## config.mk

```make
export PLATFORM = asap7
export DESIGN_NAME = tmp_sd_decimator
export DESIGN_NICKNAME = d
export VERILOG_FILES = /design/src/rtl/tmp_dec_pkg.sv /design/src/rtl/tmp_dec_sync.sv /design/src/rtl/tmp_sd_decimator.sv
export SDC_FILE = /design/constraint.sdc
export NUM_CORES = 1
export LEC_CHECK = 0
export ABC_CLOCK_PERIOD_IN_PS = 480
export BUFFER_PORTS_ARGS = -buffer_cell BUFx2_ASAP7_75t_R
export CAP_MARGIN = 10
export CORE_MARGIN = 1.2
export CORE_UTILIZATION = 45
export CORNER = TC
export CTS_CLUSTER_DIAMETER = 25
export CTS_CLUSTER_SIZE = 25
export DETAILED_ROUTE_END_ITERATION = 6
export PLACE_DENSITY_LB_ADDON = 0.05
export SKIP_LAST_GASP = 1
export SLEW_MARGIN = 20
export SYNTH_ARGS = -nofsm -noshare
export SYNTH_HDL_FRONTEND = slang
export SYNTH_SLANG_ARGS = --single-unit
```

## constraint.sdc

```tcl
# times in ps, capacitances in fF
create_clock -name clk -period 480 [get_ports clk]
set_input_delay 24 -clock clk [delete_from_list [all_inputs] [get_ports clk]]
set_output_delay 24 -clock clk [all_outputs]
set_load 0.5 [all_outputs]
```

## src/rtl/tmp_dec_pkg.sv

```systemverilog
// Shared types and constants for the temperature sigma-delta decimator.
// Result width and synchronizer depth are defined here so every file agrees on them.
package tmp_dec_pkg;

  typedef enum logic [1:0] {
    IDLE   = 2'd0,
    SETTLE = 2'd1,
    ACCUM  = 2'd2
  } state_t;

  localparam int SYNC_DEPTH = 2;

  // Wide enough for the ramp-weighted sum N*(N+1)/2 of the second integrator.
  function automatic int res_w(input int osr_log2);
    return 2 * osr_log2 + 1;
  endfunction

endpackage

```

## src/rtl/tmp_dec_sync.sv

```systemverilog
// Multi-flop synchronizer that brings the asynchronous comparator output into clk.
// Every stage is cleared while reset is low.
module tmp_dec_sync #(
  parameter int DEPTH = 2
) (
  input  logic clk,
  input  logic reset,
  input  logic d,
  output logic q
);

  logic [DEPTH-1:0] ff;

  always_ff @(posedge clk or negedge reset) begin
    if (!reset) ff <= '0;
    else        ff <= {ff[DEPTH-2:0], d};
  end

  assign q = ff[DEPTH-1];

endmodule

```

## src/rtl/tmp_sd_decimator.sv

```systemverilog
// Comparator decimator: counts ones over 2**OSR_LOG2 samples per window, one result per window.
// Define TMP_DEC_SINC2_EN to add a second integrator (ramp-weighted result).
module tmp_sd_decimator
  import tmp_dec_pkg::*;
#(
  parameter  int OSR_LOG2    = 8,
  parameter  int SETTLE_SMPL = 4,
  localparam int RES_W       = res_w(OSR_LOG2)
) (
  input  logic             clk,
  input  logic             reset,
  input  logic             cmp,
  input  logic             cmp_strobe,
  input  logic             conv_en,
  input  logic             res_ready,
  output logic [RES_W-1:0] result,
  output logic             res_valid,
  output logic             overrun,
  output logic             busy
);

  localparam int                  CW          = OSR_LOG2 + 1;
  localparam logic [OSR_LOG2-1:0] SMP_LAST    = '1;
  localparam logic [3:0]          SETTLE_LAST = 4'((SETTLE_SMPL > 0) ? SETTLE_SMPL - 1 : 0);

  state_t              state, state_nxt;
  logic                cmp_s;
  logic [SYNC_DEPTH-1:0] strobe_d;
  logic                sample;
  logic [3:0]          settle_cnt;
  logic [OSR_LOG2-1:0] smp_cnt;
  logic [CW-1:0]       acc1, acc1_nxt;
  logic [RES_W-1:0]    win_val;
  logic                win_done;

  tmp_dec_sync #(.DEPTH(SYNC_DEPTH)) u_sync (
    .clk   (clk),
    .reset (reset),
    .d     (cmp),
    .q     (cmp_s)
  );

  // Strobe delayed by the synchronizer depth so it lines up with cmp_s.
  always_ff @(posedge clk or negedge reset) begin
    if (!reset) strobe_d <= '0;
    else        strobe_d <= {strobe_d[SYNC_DEPTH-2:0], cmp_strobe};
  end

  assign sample   = strobe_d[SYNC_DEPTH-1] & conv_en;
  assign acc1_nxt = acc1 + CW'(cmp_s);

  always_ff @(posedge clk or negedge reset) begin
    if (!reset) state <= IDLE;
    else        state <= state_nxt;
  end

  always_comb begin
    state_nxt = state;
    win_done  = 1'b0;
    unique case (state)
      IDLE: begin
        if (conv_en) state_nxt = (SETTLE_SMPL == 0) ? ACCUM : SETTLE;
      end
      SETTLE: begin
        if (!conv_en)                                state_nxt = IDLE;
        else if (sample && settle_cnt == SETTLE_LAST) state_nxt = ACCUM;
      end
      ACCUM: begin
        if (!conv_en)                            state_nxt = IDLE;
        else if (sample && smp_cnt == SMP_LAST) win_done  = 1'b1;
      end
      default: state_nxt = IDLE;
    endcase
  end

  always_ff @(posedge clk or negedge reset) begin
    if (!reset) begin
      settle_cnt <= '0;
    end else if (state == SETTLE && state_nxt == SETTLE) begin
      if (sample) settle_cnt <= settle_cnt + 4'd1;
    end else begin
      settle_cnt <= '0;
    end
  end

  // A partial window is discarded whenever ACCUM is left.
  always_ff @(posedge clk or negedge reset) begin
    if (!reset) begin
      smp_cnt <= '0;
      acc1    <= '0;
    end else if (state == ACCUM && conv_en) begin
      if (win_done) begin
        smp_cnt <= '0;
        acc1    <= '0;
      end else if (sample) begin
        smp_cnt <= smp_cnt + OSR_LOG2'(1);
        acc1    <= acc1_nxt;
      end
    end else begin
      smp_cnt <= '0;
      acc1    <= '0;
    end
  end

`ifdef TMP_DEC_SINC2_EN
  logic [RES_W-1:0] acc2, acc2_nxt;

  assign acc2_nxt = acc2 + RES_W'(acc1_nxt);
  assign win_val  = acc2_nxt;

  always_ff @(posedge clk or negedge reset) begin
    if (!reset) begin
      acc2 <= '0;
    end else if (state == ACCUM && conv_en) begin
      if (win_done)    acc2 <= '0;
      else if (sample) acc2 <= acc2_nxt;
    end else begin
      acc2 <= '0;
    end
  end
`else
  assign win_val = RES_W'(acc1_nxt);
`endif

  // Handshake: a result transfers on any cycle where res_valid && res_ready;
  // result is held stable while res_valid is high, and a completing window
  // always wins over the transfer so no result is lost in that cycle.
  always_ff @(posedge clk or negedge reset) begin
    if (!reset) begin
      result    <= '0;
      res_valid <= 1'b0;
      overrun   <= 1'b0;
    end else begin
      if (win_done) begin
        result    <= win_val;
        res_valid <= 1'b1;
      end else if (res_valid && res_ready) begin
        res_valid <= 1'b0;
      end
      if (win_done && res_valid && !res_ready) overrun <= 1'b1;
      else if (res_valid && res_ready)         overrun <= 1'b0;
    end
  end

  assign busy = (state != IDLE);

endmodule

```

## asap7_excerpts/config.mk

```make
# Some lines of asap7/config.mk
# The design's config.mk overrides what is set with ?=.
export DONT_USE_CELLS          = *x1p*_ASAP7* *xp*_ASAP7*
export DONT_USE_CELLS          += SDF* ICG*
export IO_PLACER_H             ?= M4
export IO_PLACER_V             ?= M5
export PLACE_DENSITY ?= 0.60
export MIN_ROUTING_LAYER       ?= M2
export MIN_CLK_ROUTING_LAYER   ?= M4
export MAX_ROUTING_LAYER       ?= M7
```

## asap7_excerpts/tech.lef

```lef
# Some lines of asap7/lef/asap7_tech_1x_201209.lef
LAYER M2
  TYPE ROUTING ;
  DIRECTION HORIZONTAL ;
  WIDTH 0.018 ;
  PITCH 0.045 0.036 ;
END M2
LAYER M3
  TYPE ROUTING ;
  DIRECTION VERTICAL ;
  PITCH 0.036 ;
  WIDTH 0.018 ;
END M3
LAYER M4
  TYPE ROUTING ;
  DIRECTION HORIZONTAL ;
  PITCH 0.048 ;
  WIDTH 0.024 ;
END M4
LAYER M5
  TYPE ROUTING ;
  DIRECTION VERTICAL ;
  PITCH 0.048 ;
  WIDTH 0.024 ;
END M5
LAYER M6
  TYPE ROUTING ;
  DIRECTION HORIZONTAL ;
  PITCH 0.064 ;
  WIDTH 0.032 ;
END M6
LAYER M7
  TYPE ROUTING ;
  DIRECTION VERTICAL ;
  PITCH 0.064 ;
  WIDTH 0.032 ;
  TYPE ROUTING ;
  DIRECTION VERTICAL ;
END M7
# Some lines of asap7/lef/asap7sc7p5t_28_R_1x_220121a.lef
SITE asap7sc7p5t
  CLASS CORE ;
  SIZE 0.054 BY 0.270 ;
END asap7sc7p5t
```

## asap7_excerpts/setRC.tcl

```tcl
# Some lines of asap7/setRC.tcl
# kohm/um and fF/um, for estimates until the routed wires are extracted.
set_layer_rc -layer M2 -resistance 4.62311E-02 -capacitance 1.84542E-01
set_layer_rc -layer M3 -resistance 3.63251E-02 -capacitance 1.53955E-01
set_layer_rc -layer M4 -resistance 2.03083E-02 -capacitance 1.89434E-01
set_layer_rc -layer M5 -resistance 1.93005E-02 -capacitance 1.71593E-01
set_layer_rc -layer M6 -resistance 1.18619E-02 -capacitance 1.76146E-01
set_layer_rc -layer M7 -resistance 1.25311E-02 -capacitance 1.47030E-01
set_wire_rc -signal -resistance 3.23151E-02 -capacitance 1.73323E-01
set_wire_rc -clock -resistance 5.13971E-02 -capacitance 1.44549E-01
```

## asap7_excerpts/cells.lib

```liberty
/* Excerpt of the cell library that the flow read, with its values unchanged. Cells: for some kinds
   of gate, the type with the most instances after synthesis (run 1). Some cells of the worst setup
   path after synthesis (run 1) are included. Some of that path's arcs have their delay table, with
   only the index points near the path's slews and loads. Of an arc's conditions, only those that
   set its delay on the path are kept. Units and nominal conditions, the same in each file, are
   given once. Everything else is left out. */
/* asap7/lib/NLDM/asap7sc7p5t_AO_RVT_TT_nldm_211120.lib.gz */
library (asap7sc7p5t_AO_RVT_TT_nldm_211120) {
  delay_model : table_lookup;
  capacitive_load_unit (1,ff);
  leakage_power_unit : "1pW";
  time_unit : "1ps";
  voltage_unit : "1V";
  nom_temperature : 25;
  nom_voltage : 0.7;
  operating_conditions (PVT_0P7V_25C) {
    process : 1;
    temperature : 25;
    voltage : 0.7;
  }
  lu_table_template (delay_template_7x7_x1) {
    variable_1 : input_net_transition;
    variable_2 : total_output_net_capacitance;
  }
  cell (AO32x1_ASAP7_75t_R) {
    area : 0.11664;
    pin (Y) {
      direction : output;
      function : "(A1 * A2 * A3) + (B1 * B2)";
      timing () {
        related_pin : "A3";
        timing_sense : positive_unate;
        timing_type : combinational;
        when : "(A1 * A2 * B1 * !B2)";
        cell_fall (delay_template_7x7_x1) {
          index_1 ("5, 10, 20");
          index_2 ("0.72, 1.44, 2.88");
          values ( \
            "29.8476, 33.2984, 38.9763", \
            "31.2542, 34.6926, 40.4249", \
            "33.9202, 37.3671, 43.119" \
          );
        }
      }
    }
    pin (A1) {
      direction : input;
      capacitance : 0.502399;
    }
    pin (A2) {
      direction : input;
      capacitance : 0.416872;
    }
    pin (A3) {
      direction : input;
      capacitance : 0.465327;
    }
    pin (B1) {
      direction : input;
      capacitance : 0.443051;
    }
    pin (B2) {
      direction : input;
      capacitance : 0.401133;
    }
  }
}
/* asap7/lib/NLDM/asap7sc7p5t_INVBUF_RVT_TT_nldm_220122.lib.gz */
library (asap7sc7p5t_INVBUF_RVT_TT_nldm_211120) {
  lu_table_template (delay_template_7x7_x1) {
    variable_1 : input_net_transition;
    variable_2 : total_output_net_capacitance;
  }
  cell (BUFx2_ASAP7_75t_R) {
    area : 0.0729;
    leakage_power () {
      value : 136.426;
    }
    pin (Y) {
      direction : output;
      function : "A";
    }
    pin (A) {
      direction : input;
      capacitance : 0.534279;
    }
  }
  cell (BUFx3_ASAP7_75t_R) {
    area : 0.08748;
    pin (Y) {
      direction : output;
      function : "A";
      timing () {
        related_pin : "A";
        timing_sense : positive_unate;
        timing_type : combinational;
        cell_fall (delay_template_7x7_x1) {
          index_1 ("10, 20");
          index_2 ("2.88, 5.76, 11.52");
          values ( \
            "20.5664, 24.3236, 30.9962", \
            "24.2364, 27.9728, 34.4761" \
          );
        }
      }
    }
    pin (A) {
      direction : input;
      capacitance : 0.62959;
    }
  }
  cell (INVx1_ASAP7_75t_R) {
    area : 0.04374;
    leakage_power () {
      value : 51.1588;
    }
    pin (Y) {
      direction : output;
      function : "!A";
    }
    pin (A) {
      direction : input;
      capacitance : 0.619928;
    }
  }
}
/* asap7/lib/NLDM/asap7sc7p5t_SEQ_RVT_TT_nldm_220123.lib */
library (asap7sc7p5t_SEQ_RVT_TT_nldm_220123) {
  lu_table_template (delay_template_7x7) {
    variable_1 : input_net_transition;
    variable_2 : total_output_net_capacitance;
  }
  cell (DFFASRHQNx1_ASAP7_75t_R) {
    area : 0.37908;
    leakage_power () {
      value : 288.555;
    }
    pin (QN) {
      direction : output;
      function : "IQN";
      timing () {
        related_pin : "CLK";
        timing_sense : non_unate;
        timing_type : rising_edge;
        cell_fall (delay_template_7x7) {
          index_1 ("5, 10, 20");
          index_2 ("1.44, 2.88, 5.76");
          values ( \
            "58.133, 67.2161, 80.6453", \
            "59.8579, 68.9454, 82.3745", \
            "63.2169, 72.3062, 85.7377" \
          );
        }
      }
    }
    pin (CLK) {
      direction : input;
      capacitance : 0.462899;
    }
    pin (D) {
      direction : input;
      capacitance : 0.561679;
    }
    pin (RESETN) {
      direction : input;
      capacitance : 0.73979;
    }
    pin (SETN) {
      direction : input;
      capacitance : 1.07945;
    }
    ff (IQN,IQNN) {
      clear : "!SETN";
      clocked_on : "CLK";
      next_state : "!D";
      preset : "!RESETN";
    }
  }
}
/* asap7/lib/NLDM/asap7sc7p5t_SIMPLE_RVT_TT_nldm_211120.lib.gz */
library (asap7sc7p5t_SIMPLE_RVT_TT_nldm_211120) {
  lu_table_template (delay_template_7x7_x1) {
    variable_1 : input_net_transition;
    variable_2 : total_output_net_capacitance;
  }
  cell (AND2x2_ASAP7_75t_R) {
    area : 0.08748;
    leakage_power () {
      value : 149.786;
    }
    pin (Y) {
      direction : output;
      function : "(A * B)";
    }
    pin (A) {
      direction : input;
      capacitance : 0.483326;
    }
    pin (B) {
      direction : input;
      capacitance : 0.526322;
    }
  }
  cell (OR3x1_ASAP7_75t_R) {
    area : 0.08748;
    leakage_power () {
      value : 98.7865;
    }
    pin (Y) {
      direction : output;
      function : "(A) + (B) + (C)";
    }
    pin (A) {
      direction : input;
      capacitance : 0.591509;
    }
    pin (B) {
      direction : input;
      capacitance : 0.553062;
    }
    pin (C) {
      direction : input;
      capacitance : 0.553348;
    }
  }
  cell (OR5x1_ASAP7_75t_R) {
    area : 0.11664;
    pin (Y) {
      direction : output;
      function : "(A) + (B) + (C) + (D) + (E)";
      timing () {
        related_pin : "E";
        timing_sense : positive_unate;
        timing_type : combinational;
        cell_fall (delay_template_7x7_x1) {
          index_1 ("40, 80, 160");
          index_2 ("0.72, 1.44");
          values ( \
            "51.6454, 56.1852", \
            "56.4926, 61.1164", \
            "62.7173, 67.5539" \
          );
        }
      }
    }
    pin (A) {
      direction : input;
      capacitance : 0.516661;
    }
    pin (B) {
      direction : input;
      capacitance : 0.469667;
    }
    pin (C) {
      direction : input;
      capacitance : 0.468006;
    }
    pin (D) {
      direction : input;
      capacitance : 0.468636;
    }
    pin (E) {
      direction : input;
      capacitance : 0.505944;
    }
  }
}
```

### After elaboration in Yosys (flattened, before gate mapping)

Index checks and enable logic that the tools add are counted.

| operators by class | value |
|---|---|
| add/subtract/negate cells | 3 |
| eq/ne operators | 7 |
| muxes and demuxes | 19 |
| bitwise logic cells | 1 |
| reductions and logical operators | 12 |

Operators with widths:

| cell | number |
|---|---|
| 2-to-1 mux 9 bit | 3 |
| 2-to-1 mux 8 bit | 3 |
| adder 9 x 1 -> 9 bit | 1 |
| adder 8 x 1 -> 8 bit (second input constant) | 1 |
| == test 8 bit (second input constant) | 1 |
| 2-to-1 mux 2 bit | 4 |
| 2-to-1 mux 4 bit | 2 |
| logical AND 1 bit | 7 |
| 2-to-1 mux 1 bit | 6 |
| one-hot mux 2 bit (3 select lines) | 1 |
| nonzero test 2 bit | 3 |
| adder 4 x 1 -> 4 bit (second input constant) | 1 |
| == test 2 x 1 -> 1 bit (second input constant) | 2 |
| == test 4 x 2 -> 1 bit (second input constant) | 1 |
| inequality test 3 bit (second input constant) | 1 |
| == test 2 bit (second input constant) | 1 |
| logical NOT 2 bit | 1 |
| inequality test 2 bit (second input constant) | 1 |
| AND 1 bit | 1 |
| logical NOT 1 bit | 1 |

| storage, ports and cells | value |
|---|---|
| register bits | 38 |
| input bits | 6 |
| output and inout port bits | 20 |
| logic and storage cells | 51 |

### Logic depth before layout (Yosys ltp)

Gate-level depths: netlist (run 1).

| depth | value |
|---|---|
| depth after elaboration | 8 |
| gate-level depth with buffers | 6 |
| depth with buffers taken out | 4 |

### Hierarchy

Synthesis (run 1) repeated with hierarchy kept, for this count alone.

| second synthesis, totals | value |
|---|---|
| cells, all modules | 217 |
| area, all modules | 31.405 sq um |

By module, submodules not included:

| module | instances | cells each | area an instance (sq um) | seq. area each (sq um) |
|---|---|---|---|---|
| tmp_sd_decimator | 1 | 212 | 30.458 | 13.647 |
| tmp_dec_sync | 1 | 5 | 0.948 | 0.758 |

### Worst setup path after synthesis (run 1)

OpenSTA, ideal clock, no wires.

| timing | value |
|---|---|
| kind | reg-to-reg |
| start | reg u_sync.ff[1] |
| end | reg acc1[8] |
| setup time | 8.7 ps |
| arrival | 269.2 ps |
| required time | 471.3 ps |
| path slack | 202.1 ps |
| cell stages (with the launch flop) | 6 |
| path buffers | 1 |
| period minus slack after synthesis | 277.9 ps |
| path through | DFFASRHQNx1 > OR5x1 > BUFx3 > OR4x2 > OR3x1 > AO32x1 |

| on the way | value |
|---|---|
| cells in the longest elaborated chain, start to end | 4 |

RTL lines:

| item | RTL line | RTL |
|---|---|---|
| start, declared | tmp_dec_sync.sv:12 | `logic [DEPTH-1:0] ff;` |
| start signal, assigned | tmp_dec_sync.sv:16 | `else ff <= {ff[DEPTH-2:0], d};` |
| adder 9 x 1 -> 9 bit | tmp_sd_decimator.sv:50 | `assign acc1_nxt = acc1 + CW'(cmp_s);` |
| 2-to-1 mux 9 bit | tmp_sd_decimator.sv:95 | `end else if (sample) begin` |
| 2-to-1 mux 9 bit | tmp_sd_decimator.sv:92 | `if (win_done) begin` |
| 2-to-1 mux 9 bit | tmp_sd_decimator.sv:91 | `end else if (state == ACCUM && conv_en) begin` |
| end signal, assigned | tmp_sd_decimator.sv:97 | `acc1 <= acc1_nxt;` |
| end, declared | tmp_sd_decimator.sv:32 | `logic [CW-1:0] acc1, acc1_nxt;` |

Every way passes these cells. The select of a mux whose other input is x is not followed.
A chain may end at the register's enable or synchronous reset.

### Worst setup path in the final report (run 1)

| timing | value |
|---|---|
| start | reg strobe_d[1] |
| end | reg result[1] |

| on the way | value |
|---|---|
| cells in the longest elaborated chain, start to end | 5 |

RTL lines:

| item | RTL line | RTL |
|---|---|---|
| start, declared | tmp_sd_decimator.sv:28 | `logic [SYNC_DEPTH-1:0] strobe_d;` |
| start signal, assigned | tmp_sd_decimator.sv:46 | `else strobe_d <= {strobe_d[SYNC_DEPTH-2:0], cmp_strobe};` |
| AND 1 bit | tmp_sd_decimator.sv:49 | `assign sample = strobe_d[SYNC_DEPTH-1] & conv_en;` |
| logical AND 1 bit | tmp_sd_decimator.sv:70 | `else if (sample && smp_cnt == SMP_LAST) win_done = 1'b1;` |
| 2-to-1 mux 1 bit | tmp_sd_decimator.sv:70 |  |
| 2-to-1 mux 1 bit | tmp_sd_decimator.sv:69 | `if (!conv_en) state_nxt = IDLE;` |
| 2-to-1 mux 1 bit | tmp_sd_decimator.sv:60 | `unique case (state)` |
| end signal, assigned | tmp_sd_decimator.sv:135 | `result <= win_val;` |
| end, declared | tmp_sd_decimator.sv:16 | `output logic [RES_W-1:0] result,` |

Every way passes these cells.

### The excerpt's cells in the synthesized netlist (run 1)

Cells by type:

| cell | number | area of all instances (sq um) |
|---|---|---|
| DFFASRHQNx1 | 38 | 14.405 |
| INVx1 | 31 | 1.356 |
| OR3x1 | 14 | 1.225 |
| BUFx2 | 14 | 1.021 |
| AND2x2 | 13 | 1.137 |
| AO32x1 | 1 | 0.117 |
| OR5x1 | 1 | 0.117 |
| BUFx3 | 1 | 0.087 |
| other types (23) | 88 | 9.900 |
| all cells | 201 | 29.364 |

### Cell delays on the worst setup path before layout (run 1)

OpenSTA, ideal clock, no wires.

| start of the path | value |
|---|---|
| kind | reg-to-reg |
| launch clock arrival | 0.0 ps |

Arcs:

| cell | arc | edge in and out | slew at the input (ps) | load capacitance (fF) | arc delay (ps) |
|---|---|---|---|---|---|
| DFFASRHQNx1 | CLK to QN | rise to fall | 0.0 | 3.63 | 69.0 |
| OR5x1 | E to Y | fall to fall | 42.9 | 0.63 | 51.4 |
| BUFx3 | A to Y | fall to fall | 15.8 | 4.90 | 25.3 |
| OR4x2 | D to Y | fall to fall | 15.7 | 3.90 | 54.9 |
| OR3x1 | C to Y | fall to fall | 26.3 | 1.48 | 36.1 |
| AO32x1 | A3 to Y | fall to fall | 17.5 | 0.56 | 32.5 |

| at the end point | value |
|---|---|
| arrival | 269.1 ps |
| required time | 471.3 ps |
| path slack | 202.1 ps |

==> load_flow_metrics.sql, run 1 <==
INSERT INTO impl_metrics (metric_group, metric, value, unit) VALUES
('run_status', 'status', 'completed', ''),
('worst_setup_path', 'critical_path_required', '516', 'ps'),
('die', 'die_width', '10.5', 'um'),
('synth', 'async_flop_share', '100', '%'),
('timing', 'fin_hold_viols', '0', ''),
('die', 'design.die.area', '110', 'um2'),
('placement', 'preCtsSetupSlack', '136', 'ps'),
('placement', 'io_buffers', '17', ''),
('synth', 'synth_ff_type', 'DFFASRHQNx1', ''),
('synth', 'post-synth-top-area-fraction', '49.1', '%'),
('die', 'row_count', '29', ''),
('synth', 'postSynthAreaPerCell', '0.146', 'um2'),
('power', 'cellPowerDensity', '3760', 'mW/mm2'),
('global_routing', 'grt_max_degree', '39', ''),
('final_layout', 'fillerInstances', '347', ''),
('hold_path', 'min_delay_path_depth', '4', ''),
('worst_setup_path', 'crit_type', 'register to register', ''),
('detailed_routing', 'initial_detailed_routing_violation_count', '34', ''),
('timing', 'min_period', '346', 'ps'),
('timing', 'slew_violations', '0', ''),
('worst_setup_path', 'critPathMostFrequentCell', 'OR3x1', ''),
('synth', 'yosys.cell_types.count', '31', ''),
('clock_network', 'clkLatencyLatePin', '53', 'ps'),
('hold_path', 'hold_start', 'res_ready', ''),
('global_routing', 'grt_pass1_wl', '804', 'um'),
('synth', 'syn_area', '29.4', 'um2'),
('worst_setup_path', 'worstReg2RegStart', 'strobe_d[1]$_DFF_PN0_', ''),
('synth', 'synthTopCellsByArea', 'DFFASRHQNx1 49%, INVx1 4.6%, XNOR2x2 4.4%, OR3x1 4.2%, AND2x2 3.9%', ''),
('worst_setup_path', 'buf_inv_on_cp', '0', ''),
('power', 'worst_ir_drop_vdd', '1140', 'uV'),
('worst_setup_path', 'worstRegToRegCells', '4', ''),
('timing', 'slew_at_the_pin_with_the_worst_max_slew_slack', '162', 'ps'),
('hold_path', 'whs_endpoint', 'res_valid$_DFFE_PN0P_', ''),
('synth', 'postSynthCellCount', '201', ''),
('synth', 'ys_ff_latch', '38', ''),
('worst_setup_path', 'worst_r2r_endpoint', 'result[1]$_DFFE_PN0P_', ''),
('final_layout', 'diodes', '0', ''),
('power', 'leakage_power', '24.0', 'nW'),
('timing', 'timing.clock.skew', '5.11', 'ps'),
('worst_setup_path', 'critical_path.startpoint_type', 'register', ''),
('worst_setup_path', 'critPathCaptureType', 'register', ''),
('global_routing', 'global_route.overflow_total', '0', ''),
('die', 'num_io_pins', '26', ''),
('die', 'core_area', '62.6', 'um2'),
('timing', 'timing.final.ws_setup', '134', 'ps'),
('worst_setup_path', 'family_of_cells_with_the_greatest_summed_delay_on_the_critical_path', 'simple AND/OR/NAND/NOR gates', ''),
('timing', 'timing.max_slew.rel_slack', '49.3', '%'),
('die', 'chipHeight', '10.5', 'um'),
('final_layout', 'postLayoutCellArea', '34.7', 'um2'),
('synth', 'post_synth_most_frequent_cells', '38 x DFFASRHQNx1, 31 x INVx1, 14 x BUFx2, 14 x OR3x1, 13 x AND2x2', ''),
('global_routing', 'gr-usage-all-layers', '5.62', '%'),
('timing', 'totalNegativeSetupSlack', '0', 'ps'),
('worst_setup_path', 'cells_along_the_critical_path', 'OR3x1 -> OR3x1 -> NOR2x1 -> OA21x2', ''),
('timing', 'timing.final.setup_violations', '0', ''),
('worst_setup_path', 'largest_fanout_of_any_net_on_the_critical_path', '15', ''),
('detailed_routing', 'wl_per_cell', '1.48', 'um'),
('clock_network', 'cts.sinks', '38', ''),
('synth', 'ys_warn_count', '1', ''),
('placement', 'dpl-instance-area', '33.1', 'um2'),
('detailed_routing', 'drt-vias-per-instance', '5.85', ''),
('synth', 'synth_seq_area_share', '49.1', '%'),
('synth', 'synthDominantAreaCellType', 'DFFASRHQNx1', ''),
('detailed_routing', 'detail_route.first_pass.iterations', '2', ''),
('detailed_routing', 'drtAntennaViolNets', '0', ''),
('worst_setup_path', 'timing.critical_path.slowest_cell_delay', '100', 'ps'),
('timing', 'grt_setup_unrepaired', 'no', ''),
('placement', 'post-dp-hpwl', '346', 'um'),
('clock_network', 'cts_max_path_buffers', '2', ''),
('detailed_routing', 'drc', '0', ''),
('clock_network', 'cts-buffers-inserted', '5', ''),
('clock_network', 'cts.root.buffer_cell', 'BUFx2', '');
==> worst max path at each step <==
stage / cells after the start / to / slack (ps) / start
floorplan: 5 / acc1[8]$_DFFE_PN0P_ / 202 / u_sync.ff[1]$_DFF_PN0_
global placement: 4 / result[1]$_DFFE_PN0P_ / 143 / strobe_d[1]$_DFF_PN0_
detailed placement: 4 / result[4]$_DFFE_PN0P_ / 136 / strobe_d[1]$_DFF_PN0_
CTS: 4 / result[1]$_DFFE_PN0P_ / 130 / strobe_d[1]$_DFF_PN0_
global route: 4 / result[1]$_DFFE_PN0P_ / 116 / strobe_d[1]$_DFF_PN0_
finish: 4 / result[1]$_DFFE_PN0P_ / 134 / strobe_d[1]$_DFF_PN0_
==> registers in the layout (all words and copies together) (netlist names) <==
register / flops
acc1: 9
result: 9
smp_cnt: 8
settle_cnt: 4
state: 2
strobe_d: 2
u_sync.ff: 2
overrun: 1
res_valid: 1
==> worst register-to-register path, stage delays in order, from the launching register on <==
cell and delay, ps:
DFFASRHQNx1 100, OR3x1 54, OR3x1 71, NOR2x1 67
OA21x2 38
==> routing by layer <==
layer / track usage [%] / vias to the layer above / wire length, um
M7: 0 / - / 0
M4: 1.72 / 20 / 23
M1: - / 750 / -
M2: 12.4 / 1045 / 200
M5: 2.12 / 0 / 18
M6: 0 / 0 / 0
M3: 11.2 / 75 / 234
==> cell type report <==
cell class / count / area, um2 / area share (%)
repair buffers: 27 / 1.97 / 5.68
clock buffers: 8 / 0.816 / 2.36
inverters: 31 / 1.36 / 3.91
multi-input cells: 115 / 12.4 / 35.8
tie cells: 46 / 2.01 / 5.81
flip-flops and latches: 38 / 14.4 / 41.6
well taps: 58 / 1.69 / 4.88
==> kinds of logic (layout without fill, tap and decap cells) <==
kind of cell	count (synthesis)	after routing	synth area share, %
compound gates	31	31	12.3
xor+xnor	13	13	7.10
buf+inv	46	66	8.39
flops	38	38	49.1
other cells	2	46	0.298
simple gates	71	71	22.8
==> timing repair <==
item / 4_1_cts / 5_1_grt
resized for setup: 0 / 0
setup endpoints to repair: 0 / 0
hold buffers: 10 / 0
endpoints found under the hold margin: 34 / 0
setup buffers: 0 / 0
==> cells in the final DEF, fill, tap and decap left out, types with 2 or more instances in the layout <==
master / Yosys / routed
AND4x1: 9 / 9
DFFASRHQNx1: 38 / 38
OR4x1: 6 / 6
INVx1: 31 / 31
OA21x2: 8 / 8
TIELOx1: 1 / 8
NAND2x1: 2 / 2
AO221x1: 4 / 4
NOR2x1: 9 / 9
AND4x2: 2 / 2
TIEHIx1: 1 / 38
XNOR2x2: 8 / 8
OA211x2: 2 / 2
AND2x2: 13 / 13
OR3x1: 14 / 14
AND5x1: 2 / 2
OR2x2: 2 / 2
XOR2x2: 5 / 5
BUFx2: 14 / 33
OAI21x1: 6 / 6
OR4x2: 2 / 2
AND3x1: 8 / 8
AO21x1: 6 / 6
==> metrics by stage <==
| step | power [mW] | instances | hold WS, ps | util (%) |
|---|---|---|---|---|
| global placement | 0.0723 | 305 | 29.5 | 52.9 |
| CTS | 0.132 | 323 | 2.46 | 55.4 |
| floorplan | 0.0692 | 245 | 2.84 | - |
| finish | 0.130 | 323 | 4.67 | 55.4 |
| detailed placement | 0.0724 | 305 | 29.5 | 52.9 |
| global route | 0.135 | 323 | 3.46 | 55.4 |
==> power by group <==
| part | leakage [nW] | switching [mW] | total [mW] | internal, mW |
|---|---|---|---|---|
| Combinational | 17.2 | 0.00665 | 0.0109 | 0.00426 |
| Clock | 0.955 | 0.0304 | 0.0587 | 0.0283 |
| Sequential | 5.82 | 0.00169 | 0.0607 | 0.0590 |
Note: power is estimated with default switching activity, not from simulation.
==> run 2: changes to the inputs <==
--- a/config.mk
+++ b/config.mk
@@ -5,7 +5,7 @@
 export SDC_FILE = /design/constraint.sdc
 export NUM_CORES = 1
 export LEC_CHECK = 0
-export ABC_CLOCK_PERIOD_IN_PS = 480
+export ABC_CLOCK_PERIOD_IN_PS = 360
 export BUFFER_PORTS_ARGS = -buffer_cell BUFx2_ASAP7_75t_R
 export CAP_MARGIN = 10
 export CORE_MARGIN = 1.2
==> constraint.sdc (replaced) <==
# times in ps, capacitances in fF
create_clock -name clk -period 360 [get_ports clk]
set_input_delay 18 -clock clk [delete_from_list [all_inputs] [get_ports clk]]
set_output_delay 18 -clock clk [all_outputs]
set_load 0.5 [all_outputs]
==> run 2 against run 1 <==
- via count is 3.2% higher
- non-clock buffer count up 4
- maximum frequency is 16% higher
- global-route usage is 0.32 points higher
- flip-flop and latch count unchanged
- register-to-register slack worse by 73 ps
- worst setup slack worse by 73 ps
==> load_flow_metrics.sql, run 2 (synthesis results as in run 1) <==
INSERT INTO impl_metrics (metric_group, metric, value, unit) VALUES
('worst_setup_path', 'critPathCapture', 'overrun$_DFFE_PN0P_', ''),
('hold_path', 'hold_path_class', 'input pin to register', ''),
('timing', 'grt_setup_unrepaired', 'no', ''),
('timing', 'timing.max_slew.rel_slack', '47.2', '%'),
('placement', 'preCtsSetupSlack', '71.1', 'ps'),
('detailed_routing', 'detail_route.first_pass.iterations', '4', ''),
('detailed_routing', 'drc', '0', ''),
('power', 'cellPowerDensity', '4590', 'mW/mm2'),
('clock_network', 'cts_max_path_buffers', '2', ''),
('timing', 'min_period', '299', 'ps'),
('die', 'die_width', '10.5', 'um'),
('timing', 'slew_at_the_pin_with_the_worst_max_slew_slack', '169', 'ps'),
('final_layout', 'final_cells', '327', ''),
('final_layout', 'utilization', '55.6', '%'),
('timing', 'slew_violations', '0', ''),
('clock_network', 'post_cts.repair.setup_buffers', '0', ''),
('clock_network', 'cts.root.buffer_cell', 'BUFx2', ''),
('global_routing', 'gr-usage-all-layers', '5.94', '%'),
('worst_setup_path', 'worstReg2RegStart', 'smp_cnt[0]$_DFFE_PN0P_', ''),
('clock_network', 'cts-buffers-inserted', '5', ''),
('timing', 'fin_hold_viols', '0', ''),
('worst_setup_path', 'critPathMostFrequentCell', 'OR3x1', ''),
('detailed_routing', 'via_total_after_detailed_routing', '1951', ''),
('timing', 'timing.final.setup_violations', '0', ''),
('worst_setup_path', 'timing.critical_path.slowest_cell_delay', '79', 'ps'),
('detailed_routing', 'initial_detailed_routing_violation_count', '36', ''),
('detailed_routing', 'drt-vias-per-instance', '5.97', ''),
('worst_setup_path', 'worst_setup_path_startpoint', 'smp_cnt[0]$_DFFE_PN0P_', ''),
('timing', 'timing.clock.skew', '7.14', 'ps'),
('worst_setup_path', 'crit_type', 'register to register', ''),
('placement', 'placed_cells_incl_taps', '307', ''),
('worst_setup_path', 'family_of_cells_with_the_greatest_summed_delay_on_the_critical_path', 'simple AND/OR/NAND/NOR gates', ''),
('power', 'total_power', '0.160', 'mW'),
('final_layout', 'area.growth.synth_to_final', '18.4', '%'),
('worst_setup_path', 'critical_path.startpoint_type', 'register', ''),
('placement', 'gp_congestion', '0.550', ''),
('worst_setup_path', 'ff2ff_setup_slack', '61', 'ps'),
('final_layout', 'number_of_nets_at_the_end_of_the_flow', '274', ''),
('worst_setup_path', 'slowest_stage', 'DFFASRHQNx1', ''),
('worst_setup_path', 'critical_path_required', '402', 'ps'),
('clock_network', 'cts.htree.levels', '2', ''),
('die', 'start_util', '46.9', '%'),
('timing', 'clock.fmax', '3.35', 'GHz'),
('worst_setup_path', 'cells_along_the_critical_path', 'OR3x1 -> OR3x1 -> BUFx3 -> OR3x1 -> AOI22x1 -> BUFx2', ''),
('clock_network', 'cts.reportedPaths.clkPinSlew', '36', 'ps'),
('detailed_routing', 'wl_per_cell', '1.57', 'um'),
('worst_setup_path', 'worst_r2r_endpoint', 'overrun$_DFFE_PN0P_', ''),
('die', 'design.die.area', '110', 'um2'),
('worst_setup_path', 'critPathCaptureType', 'register', ''),
('worst_setup_path', 'crit_arrival', '341', 'ps'),
('placement', 'dpl-instance-area', '33.3', 'um2'),
('clock_network', 'cts.sinks', '38', ''),
('final_layout', 'diodes', '0', ''),
('clock_network', 'tritoncts', 'done', ''),
('global_routing', 'grt_pass1_wl', '835', 'um'),
('final_layout', 'layout-drive-gt1-share', '30.9', '%'),
('power', 'leakage_power', '24.1', 'nW'),
('die', 'row_count', '29', ''),
('die', 'core_area', '62.6', 'um2'),
('final_layout', 'postLayoutCellArea', '34.8', 'um2'),
('detailed_routing', 'drtAntennaViolNets', '0', ''),
('die', 'chipHeight', '10.5', 'um'),
('final_layout', 'fillerInstances', '352', ''),
('clock_network', 'clkLatencyLatePin', '56', 'ps'),
('run_status', 'status', 'completed', ''),
('timing', 'final_min_period_over_clock_period', '83.0', '%'),
('global_routing', 'global_route.overflow_total', '0', ''),
('final_layout', 'final_cell_mix', '38 x DFFASRHQNx1, 38 x TIEHIx1, 34 x BUFx2, 31 x INVx1, 14 x OR3x1', ''),
('worst_setup_path', 'worstRegToRegCells', '6', ''),
('run', 'max-cap-violations', '0', ''),
('power', 'worst_ir_drop_vdd', '1200', 'uV'),
('detailed_routing', 'wirelength', '513', 'um'),
('timing', 'final.hold.worst_slack', '2.85', 'ps'),
('placement', 'io_buffers', '17', ''),
('worst_setup_path', 'largest_fanout_of_any_net_on_the_critical_path', '9', ''),
('worst_setup_path', 'buf_inv_on_cp', '2', ''),
('final_layout', 'top_regs', 'acc1: 9 flops, result: 9 flops, smp_cnt: 8 flops', ''),
('global_routing', 'grt_max_degree', '39', ''),
('global_routing', 'number_of_global_route_vias_before_repair', '1820', ''),
('die', 'num_io_pins', '26', ''),
('timing', 'timing.final.ws_setup', '61.2', 'ps'),
('worst_setup_path', 'timing.critical_path.depth', '6', ''),
('timing', 'totalNegativeSetupSlack', '0', 'ps'),
('placement', 'post-dp-hpwl', '370', 'um');
## run 2: cell type report
type	count	area, um2	area share, %
Clock buffer	5	0.365	1.05
Clock inverter	3	0.248	0.713
Inverter	31	1.36	3.90
Multi-Input combinational cell	115	12.4	35.7
Sequential cell	38	14.4	41.4
Tap cell	58	1.69	4.86
Tie cell	46	2.01	5.79
Timing Repair Buffer	31	2.29	6.58
## run 2: per-layer routing
layer | part of all wire (%) | vias to the layer above | wire length, um | track usage, %
M3 | 48 | 75 | 245 | 11.4
M4 | 6.6 | 20 | 34 | 2.34
M5 | 3.3 | 0 | 17 | 1.97
M2 | 42 | 1098 | 216 | 13.4
M1 | - | 758 | - | -
M6 | 0 | 0 | 0 | 0
M7 | 0 | - | 0 | 0
## run 2: repair_timing
| action | CTS | global route |
|---|---|---|
| hold endpoints to repair | 44 | 0 |
| hold buffers | 12 | 0 |
| setup endpoints to repair | 0 | 0 |
| resized for setup | 0 | 0 |
## run 2: worst min path at each step
stage            start  slack, ps  cells after the start                      to
3_5_place_dp       cmp         24                      1  u_sync.ff[0]$_DFF_PN0_
6_report       conv_en          3                      3  smp_cnt[0]$_DFFE_PN0P_
5_1_grt        conv_en          1                      3  smp_cnt[0]$_DFFE_PN0P_
3_3_place_gp       cmp         23                      1  u_sync.ff[0]$_DFF_PN0_
4_1_cts        conv_en          1                      3  smp_cnt[0]$_DFFE_PN0P_
2_1_floorplan    reset         -3                      0     acc1[0]$_DFFE_PN0P_
## run 2: worst reg2reg max path, stage by stage (launching register included)
cell	delay [ps]
DFFASRHQNx1	79
OR3x1	49
OR3x1	54
BUFx3	37
OR3x1	33
AOI22x1	16
BUFx2	21
## run 2: where the power goes
group	internal (mW)	switching (mW)
Sequential	0.0786	0.00176
Combinational	0.00629	0.00967
Clock	0.0183	0.0451
Total	0.103	0.0565
